**config.mk**
```make
export PLATFORM = ihp-sg13g2
export DESIGN_NAME = uw_frame_insert
export DESIGN_NICKNAME = d
export VERILOG_FILES = /design/src/rtl/uw_frame_insert.sv
export SDC_FILE = /design/constraint.sdc
export NUM_CORES = 1
export LEC_CHECK = 0
export ABC_AREA = 1
export BUFFER_PORTS_ARGS = -buffer_cell sg13g2_buf_4
export CAP_MARGIN = 20
export CORE_MARGIN = 20
export CORE_UTILIZATION = 50
export DETAILED_ROUTE_END_ITERATION = 8
export GPL_TIMING_DRIVEN = 0
export PLACE_DENSITY = 0.78
export REMOVE_ABC_BUFFERS = 1
export SYNTH_ARGS = -nofsm -noshare
export SYNTH_HDL_FRONTEND = slang
export SYNTH_SLANG_ARGS = --single-unit
```
**constraint.sdc**
```tcl
create_clock -name clk -period 2.2 [get_ports clk]
set_input_delay 0.22 -clock clk [delete_from_list [all_inputs] [get_ports clk]]
set_output_delay 0.22 -clock clk [all_outputs]
set_load 0.005 [all_outputs]
```
**src/rtl/uw_frame_insert.sv**
```systemverilog
`default_nettype none
// ============================================================================
//  Module   : uw_frame_insert
//  Purpose  : Serial burst framer. After an optional run of filler zeros it
//             emits NUM_FRAMES frames, each made of a SYNC_LEN-bit unique
//             word (chosen by rotation) followed by BITS_PER_FRAME-SYNC_LEN
//             payload bits taken from a valid/ready input stream.
//  Ports    : clk        - single clock
//             rst_in     - synchronous active-high reset
//             start      - begins a burst (only honoured in IDLE)
//             rotation   - selects the sync word, latched at start
//             bit_offset - number of leading filler bits, latched at start
//             data_in    - payload bit
//             valid_in   - data_in is valid
//             ready_out  - payload accepted this cycle (high in PAYLOAD)
//             hard_out   - registered serial output bit
//             valid_out  - hard_out is valid
//             busy       - a burst is in progress
//             done       - one-cycle pulse on the final output bit
//  Revision : 1.0 - initial release
// ============================================================================
module uw_frame_insert #(
    parameter int BITS_PER_FRAME = 80,
    parameter int NUM_FRAMES     = 32,   // must be >= 2
    parameter int SYNC_LEN       = 8     // must be <= 8
) (
    input  logic                              clk,
    input  logic                              rst_in,
    input  logic                              start,
    input  logic [1:0]                        rotation,
    input  logic [$clog2(BITS_PER_FRAME)-1:0] bit_offset,
    input  logic                              data_in,
    input  logic                              valid_in,
    output logic                              ready_out,
    output logic                              hard_out,
    output logic                              valid_out,
    output logic                              busy,
    output logic                              done
);

    localparam int BW = $clog2(BITS_PER_FRAME);
    localparam int FW = $clog2(NUM_FRAMES);

    localparam logic [1:0] S_IDLE    = 2'd0;
    localparam logic [1:0] S_OFFSET  = 2'd1;
    localparam logic [1:0] S_SYNC    = 2'd2;
    localparam logic [1:0] S_PAYLOAD = 2'd3;

    localparam logic [BW-1:0] C_LAST_BIT   = BW'(BITS_PER_FRAME - 1);
    localparam logic [BW-1:0] C_LAST_SYNC  = BW'(SYNC_LEN - 1);
    localparam logic [FW-1:0] C_LAST_FRAME = FW'(NUM_FRAMES - 1);

    logic [1:0]    state_q,     state_d;
    logic [BW-1:0] bit_cnt_q,   bit_cnt_d;
    logic [FW-1:0] frame_cnt_q, frame_cnt_d;
    logic [1:0]    rot_q,       rot_d;
    logic [BW-1:0] off_q,       off_d;
    logic          hard_q,      hard_d;
    logic          valid_q,     valid_d;
    logic          busy_q,      busy_d;
    logic          done_q,      done_d;

    logic [BW-1:0] w_off_clamped;
    logic [7:0]    w_sync_word;
    logic          w_sync_bit;
    logic          w_frame_end;
    logic          w_burst_end;

    // Offsets that would not fit in one frame saturate at a frame minus one.
    assign w_off_clamped = (32'(bit_offset) >= 32'(BITS_PER_FRAME)) ? C_LAST_BIT : bit_offset;

    always_comb begin
        unique case (rot_q)
            2'd0:    w_sync_word = 8'h27;
            2'd1:    w_sync_word = 8'h4E;
            2'd2:    w_sync_word = 8'hD8;
            default: w_sync_word = 8'hB1;
        endcase
    end

    // During SYNC the bit counter runs 0..SYNC_LEN-1, so it indexes the word MSB first.
    assign w_sync_bit = w_sync_word[3'(SYNC_LEN - 1) - bit_cnt_q[2:0]];

    // The bit counter keeps running through the payload, so the frame ends at BITS_PER_FRAME-1.
    assign w_frame_end = (state_q == S_PAYLOAD) && valid_in && (bit_cnt_q == C_LAST_BIT);
    assign w_burst_end = w_frame_end && (frame_cnt_q == C_LAST_FRAME);

    // ------------------------------------------------------------------------
    // State and output registers
    // ------------------------------------------------------------------------
    always_ff @(posedge clk) begin
        if (rst_in) begin
            state_q     <= S_IDLE;
            bit_cnt_q   <= '0;
            frame_cnt_q <= '0;
            rot_q       <= '0;
            off_q       <= '0;
            hard_q      <= 1'b0;
            valid_q     <= 1'b0;
            busy_q      <= 1'b0;
            done_q      <= 1'b0;
        end else begin
            state_q     <= state_d;
            bit_cnt_q   <= bit_cnt_d;
            frame_cnt_q <= frame_cnt_d;
            rot_q       <= rot_d;
            off_q       <= off_d;
            hard_q      <= hard_d;
            valid_q     <= valid_d;
            busy_q      <= busy_d;
            done_q      <= done_d;
        end
    end

    // ------------------------------------------------------------------------
    // Next-state and counter logic
    // ------------------------------------------------------------------------
    always_comb begin
        state_d     = state_q;
        bit_cnt_d   = bit_cnt_q;
        frame_cnt_d = frame_cnt_q;
        rot_d       = rot_q;
        off_d       = off_q;
        unique case (state_q)
            S_IDLE: begin
                if (start) begin
                    rot_d       = rotation;
                    off_d       = w_off_clamped;
                    bit_cnt_d   = '0;
                    frame_cnt_d = '0;
                    state_d     = (w_off_clamped != '0) ? S_OFFSET : S_SYNC;
                end
            end
            S_OFFSET: begin
                // Filler reuses the bit counter, then restarts it for frame 0.
                if (bit_cnt_q == off_q - BW'(1)) begin
                    bit_cnt_d = '0;
                    state_d   = S_SYNC;
                end else begin
                    bit_cnt_d = bit_cnt_q + BW'(1);
                end
            end
            S_SYNC: begin
                bit_cnt_d = bit_cnt_q + BW'(1);
                if (bit_cnt_q == C_LAST_SYNC) begin
                    state_d = S_PAYLOAD;
                end
            end
            default: begin
                if (valid_in) begin
                    if (w_frame_end) begin
                        bit_cnt_d = '0;
                        if (w_burst_end) begin
                            frame_cnt_d = '0;
                            state_d     = S_IDLE;
                        end else begin
                            frame_cnt_d = frame_cnt_q + FW'(1);
                            state_d     = S_SYNC;
                        end
                    end else begin
                        bit_cnt_d = bit_cnt_q + BW'(1);
                    end
                end
            end
        endcase
    end

    // ------------------------------------------------------------------------
    // Output logic (next values of the registered outputs)
    // ------------------------------------------------------------------------
    always_comb begin
        hard_d  = hard_q;   // hard_out holds whenever no bit is produced
        valid_d = 1'b0;
        busy_d  = busy_q;
        done_d  = 1'b0;
        unique case (state_q)
            S_IDLE: begin
                if (start) begin
                    busy_d = 1'b1;
                end
            end
            S_OFFSET: begin
                hard_d  = 1'b0;
                valid_d = 1'b1;
            end
            S_SYNC: begin
                hard_d  = w_sync_bit;
                valid_d = 1'b1;
            end
            default: begin
                if (valid_in) begin
                    hard_d  = data_in;
                    valid_d = 1'b1;
                end
                if (w_burst_end) begin
                    done_d = 1'b1;
                    busy_d = 1'b0;
                end
            end
        endcase
    end

    assign ready_out = (state_q == S_PAYLOAD);
    assign hard_out  = hard_q;
    assign valid_out = valid_q;
    assign busy      = busy_q;
    assign done      = done_q;

endmodule
`default_nettype wire

```
==> metrics.yaml, run 1 <==
outcome: "finished, final reports clean"
synth-main-ff-cell: "dfrbpq_1"
well_tap_count: 0
final_layout_size_suffix_gt1_share_pct: 14.0
cp-end-kind: "flip-flop"
ios: 19
power_density_nw_per_um2: 415
slew_viol_final: 0
grt_usage_pct: 5.28
avgRoutedWirePerCell_um: 17.9
finalHoldViolCount: 0
syn_area_sq_um: 2950
via_per_inst: 5.26
clock.fmax_mhz: 672
power_mw: 1.45
die_area_sq_um: 13600
clockBufferDepth: 2
drt_pass1_iterations: 4
synth_cell_types: 26
die_x_um: 117
fin_crit_sh_pct: 67.6
cts_buffers: 5
p_leak_nw: 134
yosys.area.top_type: "dfrbpq_1"
core_area_sq_um: 5480
drc: 0
area_growth_pct: 18.4
grt_max_degree: 9
syn_avg_cell_area_sq_um: 13.4
rows: 19
grt_setup_unrepaired: "no"
yosysSeqAreaShare_pct: 44.8
finClkSkew_ns: 0.00363
max-slew-margin-rel_pct: 89.6
grt_pass1_vias: 1489
hp-class: "in -> reg"
dp_hpwl_mm: 3.96
grt-ovfl-total: 0
clk_latency_ns: 0.20
io_buffers: 18
die_y_um: 117
metal3WireLength_mm: 2.04
clkTransAtPathRegs_ns: 0.05
ys_top_cells_by_area: "dfrbpq_1 (45%), nor2_1 (8.6%), nand2_1 (6.6%)"
maxCapViolCount: 0
routed-wl-metal4_um: 66
grt_antenna_before_repair: 0
synth_warnings: 1
worst_slack_ns: 0.713
cts_tree: "built"
cts_resized: 0
drt_iter0_markers: 48
setup_viol: 0
ir_drop_uv: 7120
worstPathRequired_ns: 2.28
critPathLaunchType: "flip-flop"
arrival_ns: 1.56
metal2Wirelength_mm: 2.77
hold_ws_ns: 0.183
synth_top_area_share_pct: 44.8
synth-seq-cells: 27
finalSetupTns_ns: 0
antennaDiodeCount: 0
fill_cells: 317
cts_setup_buffers: 0
vias: 1430
cts_htree_levels: 2
tightest_slew_ns: 0.261
initial_core_util_pct: 53.8
clockRootBuffer: "buf_4"
drv_fanout: 0
clock_sinks: 27
routabilityCongestion: 0.491
ant_nets: 0
hold_buffers: 0
min_period_ns: 1.49
place_ws_ns: 0.706
syn_inst: 220
wl_mm: 4.87
grt_pass1_wl_mm: 8.31
layout.nets: 287
critical_path_class: "reg -> reg"
worstPathMaxFanout: 8
-- layout make-up --
cell class                      instances  area, sq um  area share, %
Tie cell                               27          196           5.61
Clock buffer                            5         72.6           2.08
Timing Repair Buffer                   23          298           8.52
Sequential cell                        27         1320           37.9
Multi-Input combinational cell        156         1410           40.5
Inverter                               33          185           5.30
Clock inverter                          1         5.44          0.156
-- critical path, stage by stage, from the launching register on --
cell,delay (ns)
dfrbpq_1,0.23
nor2_1,0.09
inv_1,0.10
nor2_2,0.07
buf_1,0.21
buf_1,0.23
inv_1,0.17
nor2_1,0.14
a22oi_1,0.08
nor2_1,0.06
-- state kept, by name (all words and copies together) (netlist names) --
signal / count
off_q: 7
busy: 1
hard_out: 1
rot_q: 2
done: 1
valid_out: 1
bit_cnt_q: 7
frame_cnt_q: 5
state_q: 2
-- cells by family after synthesis --
family	share of synthesized area, %
AO/OA/AOI/OAI	12.2
XOR/XNOR	4.43
buffers and inverters	7.01
flip-flops	44.8
other	0.246
AND/OR/NAND/NOR	31.3
-- metrics by stage --
stage               instance area [sq um]  utilization, %  std cells
global route                         3490            63.7        272
finish                               3490            63.7        272
detailed placement                   3410            62.3        266
floorplan                            3120               -        243
CTS                                  3490            63.7        272
global placement                     3380            61.6        261
-- worst paths after layout --
check / slack, ns / cells past startpoint / endpoint / startpoint
setup reg to reg: 0.71 / 9 / off_q[4] / state_q[0]
hold / removal: 0.18 / 3 / rot_q[1] / rotation[1]
setup / recovery: 0.71 / 9 / off_q[4] / state_q[0]
hold reg to reg: 0.28 / 2 / frame_cnt_q[4] / frame_cnt_q[4]
-- per-layer routing --
layer   vias up  global-route usage, %  share of wire [%]
Metal2      603                   13.9                 57
Metal4        0                      0                1.4
Metal1      810                      -                  -
Metal3       17                   7.99                 42
Metal5        -                      0                  0
-- cell usage in the layout, fill, tap and decap left out, types with 8 or more instances in the layout --
cell type,synthesis,final
xnor2_1,8,8
nand2_1,27,27
dfrbpq_1,27,27
nor3_1,11,11
nand3_1,13,13
tiehi,1,27
inv_1,30,31
nor2_1,35,35
a21oi_1,16,16
o21ai_1,18,18
buf_4,0,23
-- synthesized netlist by cell type (2+ instances only) --
library cell   n
nand2_1       27
inv_1         30
buf_1          3
dfrbpq_1      27
nand4_1        2
nand3_1       13
nor4_1         2
o21ai_1       18
nand2_2        5
inv_2          3
nor3_1        11
a22oi_1        2
nor2_2         4
xnor2_1        8
nor2_1        35
a21oi_1       16
nor2b_1        5
-- power breakdown --
part	internal (mW)	switching, mW	total, mW
combinational	0.173	0.258	0.431
sequential	0.778	0.0541	0.832
clock	0.0854	0.102	0.187
Note: power is estimated with default switching activity, not from simulation.
==> run 2: changes to the inputs <==
==> constraint.sdc (replaced) <==
create_clock -name clk -period 1.5 [get_ports clk]
set_input_delay 0.15 -clock clk [delete_from_list [all_inputs] [get_ports clk]]
set_output_delay 0.15 -clock clk [all_outputs]
set_load 0.005 [all_outputs]
==> run 2 against run 1 <==
First-iteration DRC count shrank 27%. Critical endpoint is now state_q[1]. Wire length is essentially flat. Non-clock buffer count grew 1.
==> metrics.yaml, run 2 (synthesis results as in run 1) <==
outcome: "finished, final reports clean"
grt_pass1_vias: 1481
clockRootBuffer: "buf_4"
worstPathRequired_ns: 1.58
routabilityCongestion: 0.491
critical_path_class: "reg -> reg"
place_ws_ns: 0.00575
fin_area_sq_um: 3500
core_area_sq_um: 5480
cts_tree: "built"
maxCapViolCount: 0
placedInstanceArea_sq_um: 3410
clkTransAtPathRegs_ns: 0.05
die_x_um: 117
wl_mm: 4.87
initial_core_util_pct: 53.8
slew_viol_final: 0
critPathSlowestCell: "dfrbpq_1"
avgRoutedWirePerCell_um: 17.8
tightest_slew_ns: 0.261
area_growth_pct: 18.7
ant_nets: 0
finalHoldViolCount: 0
die_y_um: 117
power_density_nw_per_um2: 609
via_per_inst: 5.24
clockBufferDepth: 2
clk_latency_ns: 0.20
clock.fmax_mhz: 774
worst_slack_ns: 0.208
well_tap_count: 0
arrival_ns: 1.37
finClkSkew_ns: 0.00480
critPathMaxStageDelay_ns: 0.26
io_buffers: 18
grt_setup_unrepaired: "no"
ios: 19
hold_buffers: 0
drt_iter0_markers: 35
critPathLaunchType: "flip-flop"
drv_fanout: 0
layout.nets: 288
largestRegisters: "bit_cnt_q: 7 flops, off_q: 7 flops, frame_cnt_q: 5 flops"
antennaDiodeCount: 0
path_cells: "nand3_1 > inv_2 > nand4_1 > a21oi_2 > nand2_1 > inv_1 > nand3_1 > a21oi_1"
cp-end-kind: "flip-flop"
clock_sinks: 27
grt_usage_pct: 5.29
setup_viol: 0
final_common_cell: "nor2_1"
die_area_sq_um: 13600
dp_hpwl_mm: 3.96
ir_drop_uv: 10500
min_period_ns: 1.29
worstPathMaxFanout: 6
vias: 1431
cts_buffers: 5
finalSetupTns_ns: 0
hp-class: "in -> reg"
crit_buf_inv: 2
grt-ovfl-total: 0
p_leak_nw: 134
drc: 0
critPathMostFrequentCell: "nand3_1"
max-slew-margin-rel_pct: 89.6
fin_crit_sh_pct: 86.1
cts_htree_levels: 2
grt_max_degree: 9
drt_pass1_iterations: 4
grt_pass1_wl_mm: 8.32
final_layout_size_suffix_gt1_share_pct: 14.3
layout_common_cells: "nor2_1 (35), inv_1 (31), nand2_1 (27), dfrbpq_1 (27), tiehi (27)"
crit_family: "simple AND/OR/NAND/NOR gates"
grt_antenna_before_repair: 0
rows: 19
run 2: changes by cell type in the layout (fill, tap and decap cells not counted):
cell	delta
buf_2	+1
run 2: area by class of cell:
class | instances | area, sq um
clock buffer | 5 | 72.6
fill | 314 | 1980
sequential | 27 | 1320
clock inverter | 1 | 5.44
tie | 27 | 196
inverter | 33 | 185
timing repair buffer | 24 | 307
multi-input combinational | 156 | 1410
run 2: timing repair:
item,CTS,global route
setup endpoints to repair,2,3
setup buffers,0,2
resized for setup,1,0
pin swaps,0,1
run 2: stage by stage:
stage          utilization [%]  instances  hold slack [ns]  total power, mW
3_3_place_gp              61.6        261            0.275             1.84
6_report                  63.9        273            0.113             2.13
5_1_grt                   63.9        273            0.103             2.28
4_1_cts                   63.8        272            0.107             2.14
2_1_floorplan                -        243            0.203             1.67
3_5_place_dp              62.3        266            0.276             1.87
run 2: worst register-to-register path, stage delays in order (launching register included):
cell and delay (ns):
dfrbpq_1 0.26, nand3_1 0.24, inv_2 0.07, nand4_1 0.23, a21oi_2 0.12, nand2_1 0.08, inv_1 0.04, nand3_1 0.08
a21oi_1 0.07
run 2: path summary, 6_finish.rpt:
kind | start | end | slack, ns | cells past startpoint
worst max-delay path | bit_cnt_q[1] | state_q[1] | 0.21 | 8
worst min-delay path | rotation[1] | rot_q[1] | 0.11 | 3
worst max register to register | bit_cnt_q[1] | state_q[1] | 0.21 | 8
worst min register to register | frame_cnt_q[4] | frame_cnt_q[4] | 0.28 | 2
run 2: power breakdown:
part / switching, mW / internal [mW]
clock network: 0.149 / 0.125
registers: 0.0787 / 1.14
logic: 0.381 / 0.259
total: 0.608 / 1.52
run 2: per-layer routing:
metal / wire (um) / share of wire, % / up-vias / track usage, %
Metal5: 0 / 0 / - / 0
Metal4: 62 / 1.3 / 0 / 0
Metal3: 2040 / 42 / 15 / 7.92
Metal2: 2770 / 57 / 604 / 14.0
Metal1: - / - / 812 / -
